**config.mk**
```make
export PLATFORM = asap7
export DESIGN_NAME = pattern_sequencer
export DESIGN_NICKNAME = d
export VERILOG_FILES = /design/src/rtl/pattern_sequencer.sv
export SDC_FILE = /design/constraint.sdc
export NUM_CORES = 1
export LEC_CHECK = 0
export ABC_AREA = 1
export ABC_CLOCK_PERIOD_IN_PS = 825
export BUFFER_PORTS_ARGS = -buffer_cell BUFx2_ASAP7_75t_R
export CORE_ASPECT_RATIO = 0.5
export CORE_MARGIN = 1
export CORE_UTILIZATION = 45
export CORNER = TC
export CTS_BUF_LIST = BUFx8_ASAP7_75t_R
export DETAILED_ROUTE_END_ITERATION = 16
export PLACE_DENSITY_LB_ADDON = 0.2
export SYNTH_ARGS = -nofsm -noshare
export SYNTH_HDL_FRONTEND = slang
export SYNTH_SLANG_ARGS = --single-unit
export TNS_END_PERCENT = 20
```
**constraint.sdc**
```tcl
# times in ps, capacitances in fF
create_clock -name CLK -period 825 [get_ports CLK]
set_input_delay 123.75 -clock CLK [delete_from_list [all_inputs] [get_ports CLK]]
set_output_delay 123.75 -clock CLK [all_outputs]
set_load 3 [all_outputs]
```
**src/rtl/pattern_sequencer.sv**
```systemverilog
// pattern_sequencer: time-stepped IO exerciser. It drives N_OUT pins with a
// walking-one, bounce, binary-count or bar-fill pattern. A debounced button
// cycles the mode, and RUN gates the step prescaler.
module pattern_sequencer #(
  parameter int N_OUT         = 23,
  parameter int LOG2DELAY     = 20,
  parameter int DEBOUNCE_BITS = 16
) (
  input  logic             CLK,
  input  logic             RESET_N,
  input  logic             BTN_N,
  input  logic             RUN,
  output logic [N_OUT-1:0] PINS,
  output logic [1:0]       MODE,
  output logic             STEP
);

  localparam int               PW        = $clog2(N_OUT);
  localparam logic [PW-1:0]    POS_LAST  = PW'(N_OUT - 1);
  localparam logic [PW-1:0]    POS_ONE   = PW'(1);
  localparam logic [N_OUT-1:0] PINS_INIT = N_OUT'(1);

  localparam logic [1:0] M_WALK   = 2'd0;
  localparam logic [1:0] M_BOUNCE = 2'd1;
  localparam logic [1:0] M_COUNT  = 2'd2;

  logic [LOG2DELAY-1:0]     pre_q;
  logic                     btn_s1, btn_s2, btn_stable;
  logic [DEBOUNCE_BITS-1:0] dcnt_q;
  logic [1:0]               mode_q;
  logic [PW-1:0]            pos_q, pos_n;
  logic                     dir_q, dir_n;       // 0 = up, 1 = down
  logic [N_OUT-1:0]         cnt_q, cnt_n;
  logic [N_OUT-1:0]         pins_q, pins_n;
  logic                     step_q;

  logic tick, btn_diff, btn_done, press;

  assign tick     = RUN & (&pre_q);
  assign btn_diff = btn_s2 != btn_stable;
  assign btn_done = btn_diff & (&dcnt_q);
  // Only the 1->0 edge of the debounced level is an event; release is silent.
  assign press    = btn_done & ~btn_s2;

  // Step prescaler. It runs freely through mode changes and freezes with RUN.
  always_ff @(posedge CLK or negedge RESET_N) begin
    if (!RESET_N)  pre_q <= '0;
    else if (RUN)  pre_q <= pre_q + LOG2DELAY'(1);
  end

  // Button synchroniser and debounce. The level must differ for 2**DEBOUNCE_BITS evaluations.
  always_ff @(posedge CLK or negedge RESET_N) begin
    if (!RESET_N) begin
      btn_s1     <= 1'b1;
      btn_s2     <= 1'b1;
      btn_stable <= 1'b1;
      dcnt_q     <= '0;
    end else begin
      btn_s1 <= BTN_N;
      btn_s2 <= btn_s1;
      if (btn_diff) begin
        if (btn_done) begin
          btn_stable <= btn_s2;
          dcnt_q     <= '0;
        end else begin
          dcnt_q <= dcnt_q + DEBOUNCE_BITS'(1);
        end
      end else begin
        dcnt_q <= '0;
      end
    end
  end

  // Pattern state register. A press restarts the pattern and wins over a coincident tick.
  always_ff @(posedge CLK or negedge RESET_N) begin
    if (!RESET_N) begin
      mode_q <= M_WALK;
      pos_q  <= '0;
      dir_q  <= 1'b0;
      cnt_q  <= '0;
      pins_q <= PINS_INIT;
      step_q <= 1'b0;
    end else if (press) begin
      mode_q <= mode_q + 2'd1;
      pos_q  <= '0;
      dir_q  <= 1'b0;
      cnt_q  <= '0;
      pins_q <= PINS_INIT;
      step_q <= 1'b0;
    end else if (tick) begin
      pos_q  <= pos_n;
      dir_q  <= dir_n;
      cnt_q  <= cnt_n;
      pins_q <= pins_n;
      step_q <= 1'b1;
    end else begin
      step_q <= 1'b0;
    end
  end

  // Next pattern step for the current mode. PINS always reflects the new position.
  always_comb begin
    pos_n  = pos_q;
    dir_n  = dir_q;
    cnt_n  = cnt_q;
    pins_n = pins_q;
    unique case (mode_q)
      M_WALK: begin
        pos_n  = (pos_q == POS_LAST) ? '0 : pos_q + POS_ONE;
        pins_n = PINS_INIT << pos_n;
      end
      M_BOUNCE: begin
        if (!dir_q) begin
          if (pos_q == POS_LAST) begin
            dir_n = 1'b1;
            pos_n = POS_LAST - POS_ONE;
          end else begin
            pos_n = pos_q + POS_ONE;
          end
        end else begin
          if (pos_q == '0) begin
            dir_n = 1'b0;
            pos_n = POS_ONE;
          end else begin
            pos_n = pos_q - POS_ONE;
          end
        end
        pins_n = PINS_INIT << pos_n;
      end
      M_COUNT: begin
        cnt_n  = cnt_q + PINS_INIT;
        pins_n = cnt_n;
      end
      default: begin
        // FILL: use a 32-bit shift amount so that pos+1 == N_OUT gives all ones even at N_OUT=32.
        pos_n  = (pos_q == POS_LAST) ? '0 : pos_q + POS_ONE;
        pins_n = ~({N_OUT{1'b1}} << (32'(pos_n) + 32'd1));
      end
    endcase
  end

  // Outputs come straight from registers, so no combinational glitches reach the pins.
  always_comb begin
    PINS = pins_q;
    MODE = mode_q;
    STEP = step_q;
  end

endmodule

```
-- Yosys cells after proc, flatten, opt, wreduce, memory -nomap -nowiden
Cells that the tools add are included.
- div/mod/pow operators: 0
- $add $sub $neg: 7
- order comparisons: 0
- reductions and logical operators: 11
- bitwise logic cells: 5
- shift operators: 3
- muxes and demuxes: 24
- $mul: 0
- equal/unequal tests: 5
- operator list (operator ; count):
    $mux W23 ; 5
    $pmux W23 S3 ; 1
    $shl A1 B5 Y23 const A ; 2
    $mux W5 ; 7
    $mux W16 ; 2
    $add A23 B1 Y23 const B ; 1
    $not A23 Y23 ; 1
    $shl A23 B6 Y23 const A ; 1
    $add A20 B1 Y20 const B ; 1
    $reduce_and A20 Y1 ; 1
    $add A16 B1 Y16 const B ; 1
    $reduce_and A16 Y1 ; 1
    $pmux W5 S2 ; 1
    $mux W1 ; 8
    $reduce_and A2 Y1 ; 4
    $add A5 B1 Y6 const B ; 1
    $reduce_bool A2 Y1 ; 3
    $add A5 B1 Y5 const B ; 1
    $eq A5 B5 Y1 const B ; 1
    $logic_not A5 Y1 ; 1
    $sub A5 B1 Y5 const B ; 1
    $and A1 B1 Y1 ; 3
    $add A2 B1 Y2 const B ; 1
    $eq A2 B1 Y1 const B ; 1
    other kinds (5) ; 5
- RAM bits: 0
- word-level logic and storage cells: 66
- memories kept: 0
- memory bits (read-only): 0
- output and inout bits: 26
- bits of input ports: 4
- bits in latches: 0
- flip-flop bits (word level): 94

-- Depth between registers and ports, before layout
Gate-level depths: netlist (run 1).
- depth in word-level cells: 8
- mapped depth: 13
- depth with buffers taken out: 12

-- Least setup slack after synthesis (run 1)
No wires, ideal clock.
- path kind: input -> register
- start point: input RUN
- end point: register cnt_q[9]
- library setup time: 28.5 ps
- slack: 432.9 ps
- stages: 11
- data arrival time: 363.5 ps
- data required time: 796.5 ps
- path through: BUFx4f -> NAND2x1 -> NOR2x1 -> NAND3x1 -> NOR2x1 -> NAND2x1 -> NOR2x1 -> NAND2x1 -> NAND2x1 -> BUFx3 -> OAI22x1
- cells in the longest elaborated chain, start to end: 3
- ends and longest elaborated chain (element ; line ; text):
    start, declared ; 12 ; input logic RUN,
    $and A1 B1 Y1 ; 39 ; assign tick = RUN & (&pre_q);
    $reduce_bool A2 Y1 (no line) ; -- ;
    $reduce_and A2 Y1 (no line) ; -- ;
    end signal, assigned ; 93 ; cnt_q <= cnt_n;
    end, declared ; 33 ; logic [N_OUT-1:0] cnt_q, cnt_n;
No other way between the ends.
A chain may end at the register's enable or synchronous reset.

-- Worst setup path in the final report (run 1)
- start point: input RUN
- end point: register pins_q[8], in the netlist PINS[8]
- cells in the longest elaborated chain, start to end: 2
- ends and longest elaborated chain (element ; line ; text):
    $and A1 B1 Y1 ; 39 ;
    $reduce_bool A2 Y1 (no line) ; -- ;
    end signal, assigned ; 94 ; pins_q <= pins_n;
    end, declared ; 34 ; logic [N_OUT-1:0] pins_q, pins_n;
No other way between the ends.

==> results of run 1 <==
## cell usage in the layout, fill, tap and decap left out, types with 3 or more instances in the layout
master,synthesis,routed
NAND2x1,111,111
INVx1,95,95
DFFASRHQNx1,94,94
TIEHIx1,1,94
NOR2x1,89,89
OAI21x1,52,52
AND2x2,31,31
AOI21x1,31,31
BUFx2,6,28
NAND3x1,25,25
XOR2x2,25,25
AND3x1,24,24
AO21x1,19,19
OAI22x1,12,12
OA21x2,10,10
BUFx8,0,9
NOR2x2,8,8
INVx2,7,7
OR3x1,6,6
NOR3x1,5,5
NAND2x2,4,4
AO22x2,4,4
AOI211x1,3,3
XNOR2x2,3,3
AOI22x1,3,3
AO22x1,3,3
INVx3,2,3
BUFx3,5,3
## worst min path at each step
| stage | cells after the start | from | to | slack [ps] |
|---|---|---|---|---|
| floorplan | 1 | btn_s1$_DFF_PN1_ | btn_s2$_DFF_PN1_ | 47 |
| global placement | 1 | btn_s1$_DFF_PN1_ | btn_s2$_DFF_PN1_ | 47 |
| detailed placement | 1 | btn_s1$_DFF_PN1_ | btn_s2$_DFF_PN1_ | 48 |
| CTS | 1 | btn_s1$_DFF_PN1_ | btn_s2$_DFF_PN1_ | 45 |
| global route | 1 | btn_s1$_DFF_PN1_ | btn_s2$_DFF_PN1_ | 46 |
| finish | 1 | btn_s1$_DFF_PN1_ | btn_s2$_DFF_PN1_ | 45 |
## through the flow
step	utilization, %	instance area, um2
after floorplan	-	97.85
after global placement	49.32	100.3
after detailed placement	49.32	100.3
after CTS	50.68	103.1
after global routing	50.83	103.4
final	50.83	103.4
## cell type report
type                    count  area (um2)
inverters                 106       4.943
multi-input cells         478       51.15
tie cells                  94       4.112
flip-flops and latches     94       35.63
clock buffers               9       1.575
well taps                  74       2.158
clock inverters             7       1.210
fillers                  1101       100.0
repair buffers             33       2.595
## logic make-up (layout without fill, tap and decap cells)
group	count (synthesis)	count (layout)	share of synthesized area, %
and+or+nand+nor	311	311	32.26
other	1	94	0.04664
buffers and inverters	125	155	7.416
AOI/OAI and AO/OA	139	139	17.49
DFF	94	94	38.00
xor gates and xnor gates	28	28	4.789
## sequential cells by signal (all words and copies together), names as in the netlist, 2 cells and up
name / cells
pre_q: 20
MODE: 2
PINS: 23
dcnt_q: 16
cnt_q: 23
pos_q: 5
## power groups by stage
stage	sequential (mW)	combinational, mW	clock, mW
after floorplan	0.105	0.0297	0
final	0.103	0.0342	0.0992
after CTS	0.103	0.0344	0.101
after detailed placement	0.106	0.0342	0
after global placement	0.106	0.0338	0
after global routing	0.104	0.0364	0.106
## layer usage
layer | vias to the layer above | GRT usage [%] | routed length (um)
M3 | 233 | 15.09 | 798
M4 | 37 | 1.959 | 112
M1 | 2350 | - | -
M6 | 0 | 0 | 0
M5 | 0 | 1.572 | 29
M7 | - | 0 | 0
M2 | 3368 | 19.04 | 715
==> impl_metrics.tcl, run 1 <==
set metrics [dict create \
    status "finished clean" \
    ys.flop_type "DFFASRHQNx1" \
    grt_max_degree 53 \
    tritoncts "done" \
    drive_gt1_share_pct 18.39 \
    route.detailed.drc 0 \
    cts.repair.resized 0 \
    clock_latency_ps 58 \
    diodes 0 \
    fin_worst_skew_ps 4.233 \
    ys_async_sr_fraction_pct 100.0 \
    slew_headroom_pct 43.40 \
    grt_util_all_layers_pct 7.703 \
    synth_seq_cells 94 \
    vias_per_cell 6.691 \
    path_buf_inv 2 \
    htree_levels 3 \
    yosysWarnings 1 \
    holdWs_ps 45.01 \
    max-cap-violations 0 \
    syn_area_um2 93.78 \
    final_critical_path_setup_slack_ps 415.2 \
    grt_overflow 0 \
    fp.dieH_um 12.21 \
    crit_type "in -> reg" \
    yosysTopAreaCellShare_pct 38.00 \
    numCtsBuffers 9 \
    area_delta_synth_final_pct 10.23 \
    arrival_ps 444 \
    worstReg2RegEnd "PINS[7]$_DFFE_PN0P_" \
    start_util_pct 46.11 \
    finalSetupViolations 0 \
    dieArea_um2 273.6 \
    rr_worst_depth 9 \
    core_area_um2 203.4 \
    worstMarginPinSlew_ps 181.1 \
    hp-class "reg -> reg" \
    critPathSlowestCell "AOI21x1" \
    r2r_setup_slack_ps 416 \
    gp_congestion 0.5652 \
    sw_frac_of_total_pct 35.12 \
    worstPathCellList "BUFx2 > NAND2x1 > NOR2x1 > NAND3x1 > NOR2x1 > NAND2x1 > NOR2x1 > AOI21x1 > BUFx3 > NAND2x1 > OAI21x1" \
    p_per_area_nw_per_um2 2290 \
    intPower_uw 153.5 \
    vias 5988 \
    end_kind "flop" \
    synth_cells 698 \
    yosysMostFrequentCell "NAND2x1" \
    power_frac_comb_pct 14.5 \
    ys_seq_area_share_pct 38.00 \
    clkPwrFrac_pct 41.9 \
    cp-endpoint "PINS[8]$_DFFE_PN0P_" \
    min_period_ps 409.8 \
    total_leakage_power_nw 79.53 \
    synth_area_leaders "DFFASRHQNx1 (38%), NAND2x1 (10%), NOR2x1 (8.3%)" \
    placementRows 37 \
    finalWirelength_um 1656 \
    power.net_switching_uw 83.12 \
    path_max_fanout 18 \
    min_period_over_period_pct 49.68 \
    rsz0062_at_grt "no" \
    slew_violations 0 \
    syn_area_per_cell_um2 0.1344 \
    ioPinCount 30 \
    clk_pin_slew_ps 20 \
    fmax_mhz 2440 \
    startpoint "RUN" \
    max-vdd-ir-drop_v 0.0009210 \
    num-nets-final 820 \
    critical_path_cell_count 11 \
    hold_viol 0 \
    synth_top_area_cell "DFFASRHQNx1" \
    dp_slack_ps 300.9 \
    seqPwrFrac_pct 43.6 \
    place_inst 877 \
    required_ps 859 \
    cts_hold_buf 0 \
    dieWidth_um 22.42 \
    max_stage_delay_ps 68 \
    drt_iter0_markers 144 \
    start_kind "primary input" \
    synth.distinct_cells 39 \
    cts_max_path_buffers 2 \
    root_buffer "BUFx8" \
    dp_hpwl_um 1288 \
    wl_per_cell_um 1.850 \
    ys_top_cells_by_count "NAND2x1 (111), INVx1 (95), DFFASRHQNx1 (94), NOR2x1 (89), OAI21x1 (52)" \
    rr_startpoint "pos_q[1]$_DFFE_PN0P_" \
    grt_pass1_vias 5557 \
    finalPower_uw 236.7 \
    cts_setup_buffers 0 \
    grt_pass1_wl_um 2734 \
    portBuffers 29 \
    tns_ps 0 \
    ant_nets 0 \
    cts_sinks 94 \
    final_cell_count_no_fill 895 \
    firstDrtPassIters 3 \
    critPathTopFamily "simple AND/OR/NAND/NOR gates" \
]
(Power assumes the default switching activity.)
==> inputs of run 2 (changes only) <==
- ABC_CLOCK_PERIOD_IN_PS: 825 -> 332
- clock period: 825 -> 332 ps (I/O delays scaled with it)
==> run 2 against run 1 <==
- global-route usage up 0.75 points
- clock power up 140%
- register-to-register slack worse by 420 ps
- hold slack worse by 40 ps
- sequential share of layout area down 3.2 points
- final cell count up 11%
- critical path type is now reg -> reg
- highest routed layer unchanged
==> impl_metrics.tcl, run 2 (synthesis gave the netlist of run 1 again) <==
set metrics [dict create \
    wl_m3_um 917 \
    crit_type "reg -> reg" \
    vias_per_cell 6.549 \
    vias 6497 \
    numCtsBuffers 9 \
    route.detailed.drc 0 \
    diodes 0 \
    min_period_ps 331.3 \
    ioPinCount 30 \
    wl_m2_um 794 \
    finalSetupViolations 0 \
    area_delta_synth_final_pct 21.67 \
    mostFrequentLayoutCells "NAND2x1 (106), DFFASRHQNx1 (94), TIEHIx1 (94)" \
    dr_wl_m4_um 127 \
    fp.dieH_um 12.21 \
    max-vdd-ir-drop_v 0.003063 \
    tns_ps 0 \
    arrival_ps 370 \
    hold_viol 0 \
    drive_gt1_share_pct 28.98 \
    root_buffer "BUFx8" \
    core_area_um2 203.4 \
    place_inst 953 \
    final_cell_count_no_fill 992 \
    cts_max_path_buffers 2 \
    firstDrtPassIters 4 \
    htree_levels 3 \
    finalPower_uw 597.7 \
    fin_worst_skew_ps 3.901 \
    end_kind "flop" \
    min_period_over_period_pct 99.79 \
    final_critical_path_setup_slack_ps 0.6904 \
    path_buf_inv 4 \
    grt_overflow 0 \
    critPathSlowestCell "DFFASRHQNx1" \
    wl_per_cell_um 1.884 \
    critPathTopFamily "simple AND/OR/NAND/NOR gates" \
    p_per_area_nw_per_um2 5239 \
    max-cap-violations 0 \
    total_leakage_power_nw 103.8 \
    grt_pass1_vias 6037 \
    start_util_pct 46.11 \
    final_core_util_pct 56.10 \
    ant_nets 0 \
    path_max_fanout 4 \
    placementRows 37 \
    gp_congestion 0.5832 \
    dp_slack_ps -17.78 \
    dp_hpwl_um 1427 \
    finalWirelength_um 1869 \
    dieWidth_um 22.42 \
    grt_pass1_wl_um 2981 \
    placed_area_um2 107.5 \
    crit_path_frequent_cell "NOR2x1" \
    portBuffers 29 \
    slew_violations 0 \
    required_ps 371 \
    status "finished clean" \
    start_kind "flop" \
    drt_iter0_markers 103 \
    hp-class "in -> async" \
    fillCellCount 1101 \
    final_common_cell "NAND2x1" \
    slew_headroom_pct 55.91 \
    cts_sinks 94 \
    grt_max_degree 40 \
    stdcell_area_um2 114.1 \
    fmax_mhz 3018 \
    rsz0062_at_grt "yes" \
    dieArea_um2 273.6 \
    worstPathCellList "BUFx6f > BUFx3 > NOR2x1 > NOR2x1 > INVx1 > NAND2x1 > BUFx6f > AOI21x1 > NAND2x1 > NOR2x1 > AND2x2 > OAI21x1 > OAI21x1" \
    grt_util_all_layers_pct 8.450 \
    worstMarginPinSlew_ps 141.1 \
    num-nets-final 917 \
    clk_pin_slew_ps 20 \
    max_stage_delay_ps 62 \
    holdWs_ps 4.769 \
    tritoncts "done" \
    clock_latency_ps 57 \
]
[run 2: cell types whose count changed in the layout (fill, tap and decap cells not counted), sizes merged]
| cell | change |
|---|---|
| CKINVDC | -1 |
| NOR2 | +1 |
| BUF | +97 |
[run 2: worst paths after layout]
check	to	startpoint	cells past startpoint	slack, ps
hold / removal	pre_q[6]$_DFFE_PN0P_	RESET_N	1	5
min in group CLK	btn_s1$_DFF_PN1_	BTN_N	2	9
setup reg to reg	PINS[7]$_DFFE_PN0P_	pos_q[1]$_DFFE_PN0P_	13	0.7
hold reg to reg	btn_s2$_DFF_PN1_	btn_s1$_DFF_PN1_	1	47
setup / recovery	PINS[7]$_DFFE_PN0P_	pos_q[1]$_DFFE_PN0P_	13	0.7
max in group asynchronous	cnt_q[8]$_DFFE_PN0P_	RESET_N	2	218
[run 2: routing by layer]
layer	part of all wire [%]	global-route usage, %
M2	42	20.50
M6	0	0
M4	6.8	2.184
M3	49	16.94
M7	0	0
M5	1.6	1.587
[run 2: power breakdown]
group	internal, mW	total, mW	switching (mW)
Clock	0.112	0.240	0.128
Sequential	0.237	0.252	0.0148
Combinational	0.0504	0.107	0.0561
[run 2: final cells by class]
class | instances | area (um2) | share of cell area [%]
multi-input cells | 479 | 52.58 | 46.08
flip-flops and latches | 94 | 35.63 | 31.23
well taps | 74 | 2.158 | 1.891
inverters | 106 | 5.016 | 4.396
clock buffers | 10 | 1.750 | 1.533
repair buffers | 129 | 12.12 | 10.62
clock inverters | 6 | 0.7436 | 0.6517
tie cells | 94 | 4.112 | 3.603
[run 2: repair_timing]
| action | 4_1_cts | 5_1_grt |
|---|---|---|
| endpoints found under the setup margin | 39 | 50 |
| pin swaps | 4 | 22 |
| cloned | 0 | 3 |
| setup buffers | 7 | 12 |
| hold buffers | 1 | 0 |
| gates resized for setup | 3 | 27 |
| endpoints found under the hold margin | 1 | 0 |
==> inputs of run 3 (changes only) <==
- BUFFER_PORTS_ARGS: -buffer_cell BUFx2_ASAP7_75t_R -> unset
- DONT_BUFFER_PORTS: unset -> 1
- HOLD_SLACK_MARGIN: unset -> 5.0
==> run 3 against run 2 <==
- the run now ends with negative setup slack unresolved
- sequential power hardly changed
- combinational power increased by 7%
- power fell by 1.4%
- first-iteration DRC count fell by 23%
- global-route usage is 0.39 points lower
- largest power group unchanged
- largest cell class unchanged
- critical path depth did not move
- hold slack improved by 6.2 ps
- non-clock buffer count down 27
- core utilization down 1.6 points
- final area fell by 2.8%
- sequential share of layout area increased by 0.91 points
- critical path type unchanged
==> impl_metrics.tcl, run 3 (synthesis gave the netlist of run 1 again) <==
set metrics [dict create \
    start_util_pct 46.11 \
    p_per_area_nw_per_um2 5318 \
    finalSetupViolations 4 \
    clock_latency_ps 57 \
    critPathTopFamily "simple AND/OR/NAND/NOR gates" \
    final_critical_path_setup_slack_ps -1.140 \
    grt_max_degree 95 \
    portBuffers 0 \
    power.net_switching_uw 189.1 \
    violations "negative setup slack" \
    clkPwrFrac_pct 38.1 \
    status "complete, but fails checks" \
    grt_pass1_vias 5692 \
    crit_type "reg -> reg" \
    area_delta_synth_final_pct 18.24 \
    cts_max_path_buffers 2 \
    place_inst 923 \
    path_max_fanout 7 \
    finalWirelength_um 1789 \
    dp_slack_ps -8.683 \
    arrival_ps 367 \
    required_ps 366 \
    slew_violations 0 \
    final_cell_count_no_fill 962 \
    clk_pin_slew_ps 18 \
    diodes 0 \
    root_buffer "BUFx8" \
    numCtsBuffers 9 \
    fin_worst_skew_ps 4.202 \
    hold_viol 0 \
    route.detailed.drc 0 \
    seqPwrFrac_pct 42.7 \
    end_kind "flop" \
    fp.dieH_um 12.21 \
    grt_pass1_wl_um 2852 \
    ioPinCount 30 \
    gp_congestion 0.5885 \
    max_stage_delay_ps 61 \
    cts_sinks 94 \
    intPower_uw 400.4 \
    wl_per_cell_um 1.860 \
    min_period_over_period_pct 100.3 \
    worstMarginPinSlew_ps 175.8 \
    critPathSlowestCell "DFFASRHQNx1" \
    min_period_ps 333.1 \
    rsz0062_at_grt "yes" \
    ant_nets 0 \
    max-cap-violations 0 \
    vias 6296 \
    fillCellCount 1128 \
    grt_overflow 0 \
    dieArea_um2 273.6 \
    slew_headroom_pct 45.05 \
    dieWidth_um 22.42 \
    fmax_mhz 3002 \
    tritoncts "done" \
    htree_levels 3 \
    hp-class "in -> reg" \
    dp_hpwl_um 1338 \
    sw_frac_of_total_pct 32.07 \
    path_buf_inv 4 \
    grtUsagem3_pct 15.94 \
    grtUsagem4_pct 2.184 \
    grt_util_all_layers_pct 8.059 \
    mostFrequentLayoutCells "NAND2x1 (108), DFFASRHQNx1 (94), TIEHIx1 (94)" \
    vias_per_cell 6.545 \
    start_kind "flop" \
    busiest_layer "M2" \
    final_common_cell "NAND2x1" \
    use_m2_pct 19.79 \
    drt_iter0_markers 79 \
    placementRows 37 \
    firstDrtPassIters 4 \
    core_area_um2 203.4 \
    worstPathCellList "INVx1 > NAND2x1 > NOR2x1 > NAND3x1 > NOR2x1 > NAND2x1 > NOR2x1 > BUFx6f > AOI21x1 > BUFx3 > BUFx10 > NAND2x1 > OAI21x1" \
    total_leakage_power_nw 98.85 \
    num-nets-final 889 \
    drive_gt1_share_pct 25.79 \
    max-vdd-ir-drop_v 0.003250 \
    final_core_util_pct 54.52 \
    power_frac_comb_pct 19.3 \
]
==> run 3: what timing repair did <==
action                                  4_1_cts  5_1_grt
hold endpoints to repair                    100        8
cloned                                        0        2
endpoints found under the setup margin       30       50
pin swaps                                     0       26
hold buffers                                  4        1
setup buffers                                 3       15
==> run 3: worst paths after layout <==
check                                       from                     to  cells past startpoint  slack, ps
setup / recovery           pre_q[15]$_DFFE_PN0P_   PINS[14]$_DFFE_PN0P_                     13         -1
max in group asynchronous                RESET_N    PINS[0]$_DFFE_PN1P_                      2        216
hold reg to reg                 btn_s1$_DFF_PN1_       btn_s2$_DFF_PN1_                      1         49
hold / removal                             BTN_N       btn_s1$_DFF_PN1_                      2         11
setup reg to reg           pre_q[15]$_DFFE_PN0P_   PINS[14]$_DFFE_PN0P_                     13         -1
min in group asynchronous                RESET_N  pre_q[11]$_DFFE_PN0P_                      2         16
==> run 3: routing by layer <==
metal	wire [um]	part of all wire, %	vias up
M1	-	-	2486
M2	764	43	3525
M3	865	48	252
M4	127	7.1	33
M5	30	1.7	0
M6	0	0	0
M7	0	0	-
==> run 3: power groups by stage <==
stage               Clock [mW]  Combinational, mW  Sequential, mW
global route             0.238              0.120           0.252
floorplan                    0             0.0736           0.261
finish                   0.224              0.114           0.252
detailed placement           0              0.104           0.257
global placement             0              0.103           0.257
CTS                      0.228              0.112           0.252
==> run 3: metrics by stage <==
stage          power [mW]  hold WS [ps]  instance area, um2  TNS, ps
6_report           0.5897         10.99               110.9   -2.713
5_1_grt            0.6107         6.601               110.9   -284.1
4_1_cts            0.5925         8.671               108.0   -21.12
3_5_place_dp       0.3611         30.76               105.3   -47.64
3_3_place_gp       0.3598         30.74               105.3   -11.70
2_1_floorplan      0.3349         23.13               97.92        0
==> run 3: area by class of cell <==
type                            instances  area, um2  area share (%)
Clock buffer                           10      1.750           1.578
Sequential cell                        94      35.63           32.14
Clock inverter                          4     0.2916          0.2630
Inverter                              106      4.986           4.497
Tie cell                               94      4.112           3.708
Multi-Input combinational cell        478      51.74           46.67
Timing Repair Buffer                  102      10.21           9.204
Tap cell                               74      2.158           1.946
